**src/rtl/reg_dump_unit.sv**
```systemverilog
// reg_dump_unit: walks register indices FIRST_REG..LAST_REG, reading each
// value from a combinational register file port and streaming it out over a
// valid/ready interface, one word every two cycles when not backpressured.
module reg_dump_unit #(
    parameter int FIRST_REG = 0,
    parameter int LAST_REG  = 31
) (
    input  logic        clk,
    input  logic        rst,
    input  logic        start,
    input  logic        abort,
    output logic [4:0]  rf_addr,
    input  logic [31:0] rf_rdata,
    output logic        out_valid,
    input  logic        out_ready,
    output logic [31:0] out_data,
    output logic [4:0]  out_index,
    output logic        out_last,
    output logic        busy,
    output logic        done
);

    localparam logic [4:0] FIRST_IDX = 5'(FIRST_REG);
    localparam logic [4:0] LAST_IDX  = 5'(LAST_REG);

    typedef enum logic [1:0] {
        IDLE  = 2'd0,
        FETCH = 2'd1,
        SEND  = 2'd2
    } state_t;

    state_t     state;
    state_t     state_next;
    logic [4:0] idx;
    logic       accept;
    logic       at_last;
    logic       launch;

    assign accept  = out_valid && out_ready;
    assign at_last = (idx == LAST_IDX);
    assign launch  = start && !abort;

    // State register; reset forces IDLE regardless of any handshake in flight.
    always_ff @(posedge clk) begin
        if (!rst) begin
            state <= IDLE;
        end else begin
            state <= state_next;
        end
    end

    // Next-state decode; abort wins over start and over a final handshake.
    always_comb begin
        state_next = state;
        case (state)
            IDLE: begin
                if (launch) begin
                    state_next = FETCH;
                end
            end
            FETCH: begin
                if (abort) begin
                    state_next = IDLE;
                end else begin
                    state_next = SEND;
                end
            end
            SEND: begin
                if (abort) begin
                    state_next = IDLE;
                end else if (accept) begin
                    state_next = at_last ? IDLE : FETCH;
                end
            end
            default: state_next = IDLE;
        endcase
    end

    // Index counter, captured output word and the one-cycle done pulse.
    always_ff @(posedge clk) begin
        if (!rst) begin
            idx       <= 5'd0;
            out_valid <= 1'b0;
            out_data  <= 32'd0;
            out_index <= 5'd0;
            out_last  <= 1'b0;
            done      <= 1'b0;
        end else begin
            done <= 1'b0;
            case (state)
                IDLE: begin
                    if (launch) begin
                        idx <= FIRST_IDX;
                    end
                end
                FETCH: begin
                    if (abort) begin
                        out_valid <= 1'b0;
                    end else begin
                        // Snapshot the register now so later writes cannot alter this word.
                        out_data  <= rf_rdata;
                        out_index <= idx;
                        out_last  <= at_last;
                        out_valid <= 1'b1;
                    end
                end
                SEND: begin
                    if (abort) begin
                        out_valid <= 1'b0;
                    end else if (accept) begin
                        out_valid <= 1'b0;
                        if (at_last) begin
                            done <= 1'b1;
                        end else begin
                            idx <= idx + 5'd1;
                        end
                    end
                end
                default: begin
                    out_valid <= 1'b0;
                end
            endcase
        end
    end

    // Status and register file address; the address parks at 0 while idle.
    always_comb begin
        busy    = (state != IDLE);
        rf_addr = (state == IDLE) ? 5'd0 : idx;
    end

endmodule

```
**config.mk**
```make
export PLATFORM = ihp-sg13g2
export DESIGN_NAME = reg_dump_unit
export DESIGN_NICKNAME = d
export VERILOG_FILES = /design/src/rtl/reg_dump_unit.sv
export SDC_FILE = /design/constraint.sdc
export NUM_CORES = 1
export LEC_CHECK = 0
export ABC_AREA = 1
export BUFFER_PORTS_ARGS = -buffer_cell sg13g2_buf_2
export CAP_MARGIN = 5
export CORE_MARGIN = 18
export CORE_UTILIZATION = 30
export CTS_BUF_LIST = sg13g2_buf_8
export CTS_CLUSTER_SIZE = 8
export DETAILED_ROUTE_END_ITERATION = 6
export SYNTH_ARGS = -nofsm -noshare
export SYNTH_HDL_FRONTEND = slang
export SYNTH_SLANG_ARGS = --single-unit
```
**constraint.sdc**
```tcl
create_clock -name clk -period 1.7 [get_ports clk]
set_input_delay 0.085 -clock clk [delete_from_list [all_inputs] [get_ports clk]]
set_output_delay 0.085 -clock clk [all_outputs]
set_load 0.02 [all_outputs]
```
# Word level (Yosys, flattened, before mapping)
# Index checks and enable logic that the tools add are counted.
[classes]
n_mux = 17
n_addsub = 1
order_cmp = 0
n_div = 0
reduce_logical = 11
shift = 0
n_mul = 0
n_eq_ne = 8
bitwise_logic = 5
[op_table]
columns = ["operator", "count"]
rows = [
  ["$mux W5", 5],
  ["$pmux W5 S2", 1],
  ["$mux W2", 4],
  ["$ne A2 B2 Y1 const B", 4],
  ["$pmux W2 S3", 1],
  ["$reduce_and A2 Y1", 3],
  ["$add A5 B1 Y5 const B", 1],
  ["$eq A5 B5 Y1 const B", 1],
  ["$mux W1", 5],
  ["$not A1 Y1", 5],
  ["$reduce_and A5 Y1", 1],
  ["$reduce_bool A2 Y1", 2],
  ["$reduce_or A4 Y1", 1],
  ["$ne A3 B3 Y1 const B", 1],
  ["$pmux W1 S3", 1],
  ["$eq A2 B1 Y1 const B", 1],
  ["$eq A2 B2 Y1 const B", 1],
  ["$logic_and A1 B1 Y1", 2],
  ["$logic_not A2 Y1", 1],
  ["$logic_not A1 Y1", 1],
]
[totals]
mem_bits_rw = 0
mem_bits_ro = 0
output_inout_bits = 46
latch_bits = 0
mem_count = 0
regBits = 47
elab_cells = 49
inputBits = 37

# Depth between registers and ports, before layout
# Gate-level depths: netlist of run 1.
[depth]
word_depth = 5
depth_mapped = 7
ltp_nobuf = 7

# Worst setup path after synthesis of run 1
# Ideal clock, no wire load.
[synth_timing]
kind = "register to register"
start = "register state[0]"
end = "register out_index[0]"
setup_ps = 123
path_slack_ps = 803
stages_incl_launch_ff = 6
arrival_time_ps = 774
required_time_ps = 1577
synth_period_minus_slack_ps = 897
n_path_buf = 2
path_cell_list = "dfrbpq_1 inv_4 nor3_2 buf_8 buf_8 a21oi_1"
[synth_between]
elab_chain_cells = 2
[synth_lines]
columns = ["element", "line_no", "source"]
rows = [
  ["start: declaration", "32", "state_t state;"],
  ["start signal: assignment", "48", "state <= state_next;"],
  ["$eq A2 B1 Y1", "90", "case (state)"],
  ["$reduce_and A2 Y1 (no line)", "-", ""],
  ["end signal: assignment", "102", "out_index <= idx;"],
  ["end: declaration", "17", "output logic [4:0] out_index,"],
]
# Every way passes these cells.
# A chain may end at the register's enable or synchronous reset.

# Final worst setup path of run 1
[layout_timing]
start = "register state[0]"
end = "register out_data[14]"
[layout_between]
elab_chain_cells = 2
[layout_lines]
columns = ["element", "line_no", "source"]
rows = [
  ["$eq A2 B1 Y1", "90", ""],
  ["$reduce_and A2 Y1 (no line)", "-", ""],
  ["end signal: assignment", "101", "out_data <= rf_rdata;"],
  ["end: declaration", "16", "output logic [31:0] out_data,"],
]
# Every way passes these cells.

==> implementation parameters, run 1 <==
Parameter                              Value

Detailed routing
  Final routed wire length divided by cell count    20.7 um
  Number of search-and-repair iterations in the first detailed-routing pass    3
  Routed wire length    7.73 mm
  Remaining antenna violation count after routing    0
  1st-iter DRT viols    45
  Total number of vias    1786
  Drt via density    4.79
  Post-route DRC violation count    0

STA
  Number of setup violations in the final report    0
  Maximum frequency from static timing analysis    0.934 GHz
  Normalized max-slew margin    90.3%
  Sum of negative setup slack    0 ns
  Worst Max-Slew Pin Slew    0.243 ns
  Share of the cycle needed by the critical path after routing    63.0%
  Final Hold Vio Count    0
  RSZ-0062 raised after global routing    no
  Post-layout minimum cycle time    1.07 ns
  Max-fanout violation count    0
  Worst hold margin    0.0770 ns
  Post-Route Skew    0.00237 ns
  Fin. max-slew vios    0

Clock network
  Clock buffer depth    2
  Post-CTS setup buffer count    0
  Maximum level of the CTS H-tree    3
  TritonCTS sink count    47
  CTS tree    done
  Clock transition at the registers of the reported paths    0.03 ns
  Post-cts repair resize count    0
  Skew-Pair Late Insertion Delay    0.17 ns
  Hold buffer count at CTS    0
  Number of buffers added by the clock tree synthesis step    9
  Root buffer cell    sg13g2_buf_8

Floorplan
  Horizontal extent of the die    150 um
  Number of primary I/O pins    83
  Core area    0.0124 mm2
  Site row count    29
  Count of inserted tapcells    0
  Initial standard-cell utilization of the core    31.2%
  Die Area    0.0224 mm2
  Height of the chip    150 um

Yosys
  Syn Area/Cell    17.0 um2
  FF+latch count, synth    47
  Most area-consuming cells after synthesis    sg13g2_dfrbpq_1 60%, sg13g2_a21oi_1 11%, sg13g2_o21ai_1 8.9%
  Number of distinct library cell variants in the gate-level netlist after synthesis    16
  Share of the synthesized area in the top cell type    59.5%
  Seq/Total Area, Yosys    59.5%
  Count of yosys warnings during synthesis    1
  Area of the mapped netlist    0.00387 mm2
  Library cell occupying the most area in the post-synthesis netlist    sg13g2_dfrbpq_1
  Count of mapped cells out of synthesis    227

Power
  Internal power summed over all cells    1990 uW
  Leakage    0.474 uW
  Pwr per Cell Area    461 mW/mm2
  Portion of total power attributed to the clock network    28.3%
  Net switching fraction of the power    15.8%
  Portion of total power attributed to sequential cells    65.7%
  Switching power    372 uW
  Fraction of power consumed by combinational cells    6.0%
  Maximum vdd drop    6650 uV

Layout
  Diode insertion count for antenna repair    0
  Total Nets Final    411
  Total area of multi-input combinational cells    0.00109 mm2
  Growth of design area from synthesis to finish    32.2%
  Proportion of layout cells with a drive suffix above 1    27.3%
  Combined flip-flop and latch cell area    0.00230 mm2
  Filler Cells Inserted    804

Global route
  Wire length of the first global-routing pass    11.7 mm
  Antenna violations before repair    0
  GRT Residual Overflow    0
  Overall Global Routing Usage    4.76%
  Pin count of the biggest net entering global routing    9
  Number of global-route vias before repair    1911

Critical path
  Worst reg2reg path endpoint    out_data[14]
  Origin of the critical flop-to-flop path    state[0]
  R2R depth    6
  Startpoint Class    register
  Worst-case register-to-register setup slack    0.63 ns
  CP max FO    8
  CP arrival    1.11 ns
  Worst setup path start    state[0]
  Endpoint of the most critical setup path    out_data[14]
  Type of the worst setup path    reg2reg
  Required time at the endpoint of the critical path    1.74 ns
  Worst setup EP type    register

Placement
  IO Port Bufs    82
  Detailed placer's ending HPWL    6.27 mm
  Routability-driven placement congestion ratio    0.518

Worst hold path
  Worst Hold Launch    rf_rdata[10]
  Type of the worst min-delay path    in2reg

Run
  Number of max-capacitance violations reported    0

Status
  Result of the run    finished, final reports clean
==> routing by layer <==
layer | share of wire [%] | vias up | routed length (um) | track usage (%)
Metal5 | 0 | - | 0 | 0
Metal4 | 0.17 | 0 | 13 | 0
Metal3 | 47 | 4 | 3660 | 8.15
Metal2 | 53 | 762 | 4060 | 11.2
Metal1 | - | 1020 | - | -
==> power by group through the flow <==
stage	Sequential, uW	Clock, uW	Combinational (uW)
floorplan	1580	0	63.5
global placement	1560	0	140
detailed placement	1560	0	142
CTS	1550	694	142
global route	1550	730	158
finish	1550	668	141
==> final cells by class <==
cell class	instances	share of cell area [%]
Clock buffer	9	4.15
Clock inverter	1	0.106
Inverter	44	4.79
Multi-Input combinational cell	122	21.3
Sequential cell	47	45.0
Tie cell	47	6.67
Timing Repair Buffer	103	18.0
==> flip-flops by register name, summed over array words and instances (netlist names) <==
signal and cells:
out_valid 1, done 1, state 2, out_index 5, idx 5, out_data 32
out_last 1
==> worst min-delay path by stage <==
stage              endpoint  slack [ns]  depth (start not counted)
3_5_place_dp   out_data[17]        0.25                          3
4_1_cts        out_data[24]        0.07                          3
5_1_grt        out_data[18]        0.06                          3
3_3_place_gp   out_data[25]        0.25                          3
2_1_floorplan  out_data[24]        0.18                          2
6_report       out_data[10]        0.08                          3
==> worst max-delay path, stage by stage, from the launching register on <==
cell and delay (ns):
sg13g2_dfrbpq_1 0.21, sg13g2_inv_4 0.04, sg13g2_nor3_2 0.16, sg13g2_buf_1 0.17, sg13g2_buf_1 0.18, sg13g2_o21ai_1 0.09, sg13g2_a21oi_1 0.08
==> Yosys cell counts <==
cell,number
sg13g2_a21oi_1,46
sg13g2_buf_1,5
sg13g2_buf_8,8
sg13g2_dfrbpq_1,47
sg13g2_inv_1,43
sg13g2_inv_4,1
sg13g2_nand2_1,10
sg13g2_nand2_2,3
sg13g2_nand3_1,8
sg13g2_nor2_1,10
sg13g2_nor2_2,1
sg13g2_nor2b_2,1
sg13g2_nor3_1,4
sg13g2_nor3_2,1
sg13g2_o21ai_1,38
sg13g2_tiehi,1
==> metrics by stage <==
step                      std cells  total power [uW]  setup slack [ns]  cell area [um2]  util, %
final                           373              2360             0.630             5110     41.2
after detailed placement        363              1700             0.635             4900     39.4
after global placement          363              1700             0.663             4900     39.4
after global routing            373              2440             0.518             5110     41.2
after floorplan                 273              1640             0.803             4200        -
after CTS                       373              2380             0.621             5110     41.2
==> layout by cell type, fill, tap and decap left out, types with 3 or more instances in the layout <==
cell type	count
sg13g2_dfrbpq_1	47
sg13g2_tiehi	47
sg13g2_buf_2	85
sg13g2_nor2_1	10
sg13g2_a21oi_1	46
sg13g2_o21ai_1	38
sg13g2_nand2_1	10
sg13g2_inv_1	44
sg13g2_nand3_1	8
sg13g2_buf_1	17
sg13g2_nand2_2	3
sg13g2_buf_8	10
sg13g2_nor3_1	4
==> cells by family after synthesis <==
logic type      count (synthesis)  synth area share (%)
compound gates                 84                  19.7
flops                          47                  59.5
other cells                     1                 0.188
buf+inv                        57                  12.1
simple gates                   38                  8.44
(Power assumes the default switching activity.)
==> inputs of run 2 (changes only) <==
--- a/config.mk
+++ b/config.mk
@@ -5,7 +5,7 @@
 export SDC_FILE = /design/constraint.sdc
 export NUM_CORES = 1
 export LEC_CHECK = 0
-export ABC_AREA = 1
+export ABC_AREA = 0
 export BUFFER_PORTS_ARGS = -buffer_cell sg13g2_buf_2
 export CAP_MARGIN = 5
 export CORE_MARGIN = 18
==> constraint.sdc (replaced) <==
create_clock -name clk -period 1 [get_ports clk]
set_input_delay 0.05 -clock clk [delete_from_list [all_inputs] [get_ports clk]]
set_output_delay 0.05 -clock clk [all_outputs]
set_load 0.02 [all_outputs]
==> implementation parameters, run 2 <==
Parameter                              Value

Detailed routing
  Total number of vias    1819 (+1.8%)
  Final routed wire length divided by cell count    20.9 um (+1.0%)
  Drt via density    4.70 (-1.8%)
  Number of search-and-repair iterations in the first detailed-routing pass    4 (+1)
  1st-iter DRT viols    72 (+60%)
  Routed wire length    8.11 mm (+4.8%)
  Post-route DRC violation count    0 (unchanged)
  Remaining antenna violation count after routing    0 (unchanged)

Layout
  Layout Utilization    42.8% (+1.7 points)
  Largest registers    out_data x32, idx x5, out_index x5
  Total Nets Final    425 (+3.4%)
  Top library cells by usage in the layout, fill and taps aside    89 x sg13g2_buf_2, 47 x sg13g2_tiehi, 46 x sg13g2_dfrbpq_1
  Growth of design area from synthesis to finish    40.5%
  Max FFs per register    32 (unchanged)
  Proportion of layout cells with a drive suffix above 1    33.3% (+6.0 points)
  Most flops, register    out_data
  Final cell count without fillers    387 (+3.8%)
  Commonest non-fill, non-tap cell in the layout    sg13g2_buf_2
  Diode insertion count for antenna repair    0 (unchanged)

Power
  Pwr per Cell Area    711 mW/mm2 (+54%)
  Leakage    0.485 uW (+2.4%)
  Power, Total    3950 uW (+67%)
  Maximum vdd drop    6520 uV (-2.0%)

Critical path
  CP arrival    1.03 ns (-0.08 ns)
  R2R depth    7 (+1)
  Origin of the critical flop-to-flop path    state[0]
  Startpoint Class    register
  Worst-case register-to-register setup slack    0.01 ns (-0.62 ns)
  CP max FO    7 (-1)
  Type of the worst setup path    reg2reg
  Required time at the endpoint of the critical path    1.05 ns (-0.69 ns)
  Worst setup EP type    register
  Worst reg2reg path endpoint    out_data[12]

STA
  Post-Route Skew    0.00188 ns (-0.000490 ns)
  Maximum frequency from static timing analysis    1.01 GHz (+8.4%)
  Max-fanout violation count    0 (unchanged)
  Fin. max-slew vios    0 (unchanged)
  Share of the cycle needed by the critical path after routing    98.8% (+36 points)
  Final Hold Vio Count    0 (unchanged)
  Worst Max-Slew Pin Slew    0.241 ns (-0.00208 ns)
  Normalized max-slew margin    90.4% (about the same)
  Number of setup violations in the final report    0 (unchanged)
  Post-layout minimum cycle time    0.988 ns (-0.0825 ns)
  RSZ-0062 raised after global routing    yes

Clock network
  Number of buffers added by the clock tree synthesis step    9 (unchanged)
  Clock buffer depth    2 (unchanged)
  Skew-Pair Late Insertion Delay    0.17 ns (about the same)
  CTS tree    done
  Maximum level of the CTS H-tree    3 (unchanged)
  TritonCTS sink count    47 (unchanged)
  Root buffer cell    sg13g2_buf_8
  Clock transition at the registers of the reported paths    0.03 ns (about the same)

Worst hold path
  End point of the worst hold path    out_data[4]
  Worst Hold Launch    rf_rdata[4]
  Type of the worst min-delay path    in2reg
  Depth of the worst hold-timing path    3 (unchanged)

Placement
  # placed instances    374 (+3.0%)
  Detailed placer's ending HPWL    6.53 mm (+4.2%)
  Routability-driven placement congestion ratio    0.505 (-2.3%)
  IO Port Bufs    82 (unchanged)

Yosys
  Count of yosys warnings during synthesis    1 (unchanged)
  Top flip-flop cell by instance count after synthesis    sg13g2_dfrbpq_1
  Library cell occupying the most area in the post-synthesis netlist    sg13g2_dfrbpq_1
  Most common cell in the netlist    sg13g2_dfrbpq_1
  Count of mapped cells out of synthesis    226 (-0.44%)
  Most frequent cells after synthesis    47 x sg13g2_dfrbpq_1, 44 x sg13g2_a21oi_1, 41 x sg13g2_nand2b_1, 34 x sg13g2_nand2_1, 9 x sg13g2_nand2_2
  Most area-consuming cells after synthesis    sg13g2_dfrbpq_1 58%, sg13g2_a21oi_1 10%, sg13g2_nand2b_1 9.4%
  Area of the mapped netlist    0.00395 mm2 (+2.1%)
  Share of the synthesized area in the top cell type    58.3% (-1.2 points)
  Syn Area/Cell    17.5 um2 (+2.5%)
  FF+latch count, synth    47 (unchanged)
  Number of distinct library cell variants in the gate-level netlist after synthesis    23 (+7)
  Seq/Total Area, Yosys    58.3% (-1.2 points)

Floorplan
  Core area    0.0130 mm2 (+4.3%)
  Horizontal extent of the die    151 um (+0.78%)
  Height of the chip    151 um (+0.78%)
  Number of primary I/O pins    83 (unchanged)
  Count of inserted tapcells    0 (unchanged)
  Site row count    30 (+3.4%)
  Die Area    0.0227 mm2 (+1.6%)
  Initial standard-cell utilization of the core    30.5% (-0.68 points)

Global route
  Pin count of the biggest net entering global routing    9 (unchanged)
  Number of global-route vias before repair    1912 (+0.052%)
  Wire length of the first global-routing pass    12.2 mm (+3.6%)
  Overall Global Routing Usage    4.94% (+0.17 points)
  Antenna violations before repair    0 (unchanged)
  GRT Residual Overflow    0 (unchanged)

Status
  Result of the run    finished, final reports clean

Run
  Number of max-capacitance violations reported    0 (unchanged)
-- run 2: changes by cell type in the layout (fill, tap and decap cells not counted), sizes merged, moves of 2 or more --
cell    previous run  this run
nand2b             0        41
inv               45         6
o21ai             38         7
nand2             13        43
buf              112       126
nor2b              1         8
nand3              8         2
nor2              11         5
a21oi             46        44
nor4               0         2
-- run 2: repair_timing --
action	4_1_cts	5_1_grt
endpoints found under the setup margin	0	42
setup buffers	0	3
gates resized for setup	0	20
hold buffers	0	0
-- run 2: power by group --
| group | internal, uW | switching, uW |
|---|---|---|
| registers | 2580 | 9.70 |
| logic | 112 | 119 |
| clock network | 664 | 459 |
-- run 2: area by class of cell --
type	count	area (um2)
fill	840	7410
sequential	47	2300
multi-input combinational	161	1480
timing repair buffer	117	1180
tie	47	341
clock buffer	9	212
inverter	5	27.2
clock inverter	1	5.44
-- run 2: metrics by stage --
stage | hold slack [ns] | TNS [ns] | instance area (um2) | worst slack (ns)
6_report | 0.0432 | 0 | 5550 | 0.0122
5_1_grt | 0.0231 | -1.36 | 5550 | -0.0677
4_1_cts | 0.0308 | 0 | 5400 | 0.00131
3_5_place_dp | 0.221 | 0 | 5180 | 0.0105
3_3_place_gp | 0.217 | 0 | 5180 | 0.0524
2_1_floorplan | 0.109 | 0 | 4280 | 0.107
-- run 2: worst max-delay path by stage --
stage,end,cells past startpoint,from
after floorplan,out_data[5],6,state[0]
after global placement,out_index[4],6,state[0]
after detailed placement,out_data[20],6,state[0]
after CTS,out_data[20],6,state[0]
after global routing,out_data[27],6,state[0]
final,out_data[12],7,state[0]
-- run 2: worst max-delay path: stages (launching register included) --
cell             delay, ns
sg13g2_dfrbpq_2       0.19
sg13g2_nor2b_2        0.11
sg13g2_nor2b_2        0.15
sg13g2_buf_2          0.11
sg13g2_buf_8          0.08
sg13g2_buf_8          0.07
sg13g2_nand2b_1       0.08
sg13g2_a21oi_2        0.06
-- run 2: layer usage --
| layer | track usage, % | share of wire [%] | wire (um) | up-vias |
|---|---|---|---|---|
| Metal1 | - | - | - | 1059 |
| Metal2 | 12.1 | 57 | 4610 | 740 |
| Metal3 | 8.09 | 42 | 3430 | 18 |
| Metal4 | 0 | 0.76 | 62 | 2 |
| Metal5 | 0 | 0.012 | 1 | - |
-- run 2: logic make-up after synthesis --
group | count (synthesis) | share of synthesized area, %
AND/OR/NAND/NOR | 110 | 24.7
buffers and inverters | 17 | 5.10
other | 1 | 0.184
flip-flops | 47 | 58.3
AO/OA/AOI/OAI | 51 | 11.7
==> inputs of run 3 (changes only) <==
==> constraint.sdc (replaced) <==
create_clock -name clk -period 1 [get_ports clk]
set_input_delay 0.25 -clock clk [delete_from_list [all_inputs] [get_ports clk]]
set_output_delay 0.25 -clock clk [all_outputs]
set_load 0.02 [all_outputs]
==> implementation parameters, run 3 (same netlist as run 2, synthesis figures left out) <==
Parameter                              Value

STA
  Normalized max-slew margin    90.6% (+0.21 points)
  Max-fanout violation count    0 (unchanged)
  Worst Max-Slew Pin Slew    0.235 ns (-0.00528 ns)
  Share of the cycle needed by the critical path after routing    100% (+1.2 points)
  Final Hold Vio Count    0 (unchanged)
  Post-layout minimum cycle time    1.00 ns (+0.0121 ns)
  Number of setup violations in the final report    0 (unchanged)
  Sum of negative setup slack    0 ns (unchanged)
  Maximum frequency from static timing analysis    1.00 GHz (-1.2%)
  Setup ws final    0.0000243 ns (-0.0121 ns)
  Post-Route Skew    0.00188 ns (+0.00000231 ns)
  Fin. max-slew vios    0 (unchanged)
  RSZ-0062 raised after global routing    yes

Layout
  Most flops, register    out_data
  Largest registers    out_data x32, idx x5, out_index x5
  Proportion of layout cells with a drive suffix above 1    39.4% (+6.0 points)
  Top library cells by usage in the layout, fill and taps aside    82 x sg13g2_buf_2, 47 x sg13g2_tiehi, 46 x sg13g2_dfrbpq_1
  Growth of design area from synthesis to finish    48.1%
  Final cell count without fillers    386 (-0.26%)
  Max FFs per register    32 (unchanged)
  Total Nets Final    424 (-0.24%)
  Commonest non-fill, non-tap cell in the layout    sg13g2_buf_2
  Diode insertion count for antenna repair    0 (unchanged)

Power
  Pwr per Cell Area    680 mW/mm2 (-4.4%)
  Maximum vdd drop    8950 uV (+37%)
  Leakage    0.476 uW (-2.0%)
  Power, Total    3970 uW (+0.70%)

Detailed routing
  Total number of vias    1884 (+3.6%)
  Drt via density    4.88 (+3.8%)
  1st-iter DRT viols    80 (+11%)
  Final routed wire length divided by cell count    22.3 um (+6.6%)
  Post-route DRC violation count    0 (unchanged)
  Number of search-and-repair iterations in the first detailed-routing pass    4 (unchanged)
  Remaining antenna violation count after routing    0 (unchanged)
  Routed wire length    8.62 mm (+6.3%)

Critical path
  Origin of the critical flop-to-flop path    state[0]
  Worst reg2reg path endpoint    out_data[6]
  Type of the worst setup path    reg2out
  CP arrival    0.75 ns (-0.28 ns)
  Worst-case register-to-register setup slack    0.01 ns (about the same)
  R2R depth    6 (-1)
  Worst setup EP type    output port
  Startpoint Class    register
  Required time at the endpoint of the critical path    0.75 ns (-0.30 ns)
  CP max FO    4 (-3)

Clock network
  Hold buffer count at CTS    0 (unchanged)
  Skew-Pair Late Insertion Delay    0.17 ns (about the same)
  Number of buffers added by the clock tree synthesis step    9 (unchanged)
  Root buffer cell    sg13g2_buf_8
  TritonCTS sink count    47 (unchanged)
  Maximum level of the CTS H-tree    3 (unchanged)
  Clock buffer depth    2 (unchanged)
  CTS tree    done
  Clock transition at the registers of the reported paths    0.03 ns (about the same)

Placement
  Routability-driven placement congestion ratio    0.498 (-1.4%)
  # placed instances    370 (-1.1%)
  Dpl ws    0.00679 ns (-0.00367 ns)
  IO Port Bufs    82 (unchanged)
  Detailed placer's ending HPWL    6.73 mm (+3.1%)

Global route
  Pin count of the biggest net entering global routing    9 (unchanged)
  Overall Global Routing Usage    5.06% (+0.12 points)
  GRT Residual Overflow    0 (unchanged)
  Number of global-route vias before repair    1984 (+3.8%)
  Wire length of the first global-routing pass    12.6 mm (+3.9%)
  Antenna violations before repair    0 (unchanged)

Run
  Number of max-capacitance violations reported    0 (unchanged)

Worst hold path
  Worst Hold Launch    rf_rdata[3]
  Type of the worst min-delay path    in2reg
  End point of the worst hold path    out_data[3]
  Depth of the worst hold-timing path    3 (unchanged)

Floorplan
  Core area    0.0130 mm2 (unchanged)
  Initial standard-cell utilization of the core    30.5% (unchanged)
  Horizontal extent of the die    151 um (unchanged)
  Die Area    0.0227 mm2 (unchanged)
  Number of primary I/O pins    83 (unchanged)
  Site row count    30 (unchanged)
  Count of inserted tapcells    0 (unchanged)
  Height of the chip    151 um (unchanged)

Status
  Result of the run    finished, final reports clean
[run 3: what timing repair did]
item	4_1_cts	5_1_grt
setup buffers	4	2
endpoints found under the setup margin	7	46
gates cloned	0	0
resized for setup	12	46
pin swaps	1	13
endpoints found under the hold margin	0	0
[run 3: worst max-delay path, cell delays in order, from the launching register on]
cell             delay [ns]
sg13g2_dfrbpq_1        0.18
sg13g2_buf_2           0.08
sg13g2_nor2_2          0.09
sg13g2_buf_8           0.10
sg13g2_nor2b_2         0.03
sg13g2_buf_2           0.10
[run 3: cell type report]
type / instances / area [um2]
fillers: 816 / 7110
flip-flops and latches: 47 / 2300
multi-input cells: 161 / 1550
repair buffers: 116 / 1400
tie cells: 47 / 341
clock buffers: 9 / 212
inverters: 5 / 34.5
clock inverters: 1 / 5.44
[run 3: power by group]
| part | internal, uW | total [uW] | switching (uW) |
|---|---|---|---|
| registers | 2580 | 2590 | 9.74 |
| clock network | 664 | 1110 | 450 |
| logic | 137 | 267 | 130 |
| total | 3380 | 3970 | 590 |
[run 3: how the worst max path moves through the flow]
stage / slack (ns) / end / depth (start not counted) / startpoint
final: 0.00002 / rf_addr[2] / 5 / state[0]
after global routing: -0.06 / rf_addr[4] / 5 / state[0]
after CTS: -0.01 / rf_addr[4] / 5 / state[0]
after detailed placement: 0.007 / out_index[3] / 5 / abort
after global placement: 0.03 / out_index[3] / 5 / abort
after floorplan: 0.11 / out_data[5] / 6 / state[0]
[run 3: per-stage QoR]
step                utilization [%]  cell area (um2)  hold WS (ns)
floorplan                         -             4280         0.280
global placement               39.7             5150         0.286
detailed placement             39.7             5150         0.294
CTS                            42.4             5490         0.231
global route                   45.1             5850         0.227
finish                         45.1             5850         0.241
[run 3: layer usage]
metal,track usage [%],wire length (um),share of wire (%)
Metal2,12.7,4860,56
Metal3,8.02,3640,42
Metal4,0,116,1.3
Metal5,0,0,0
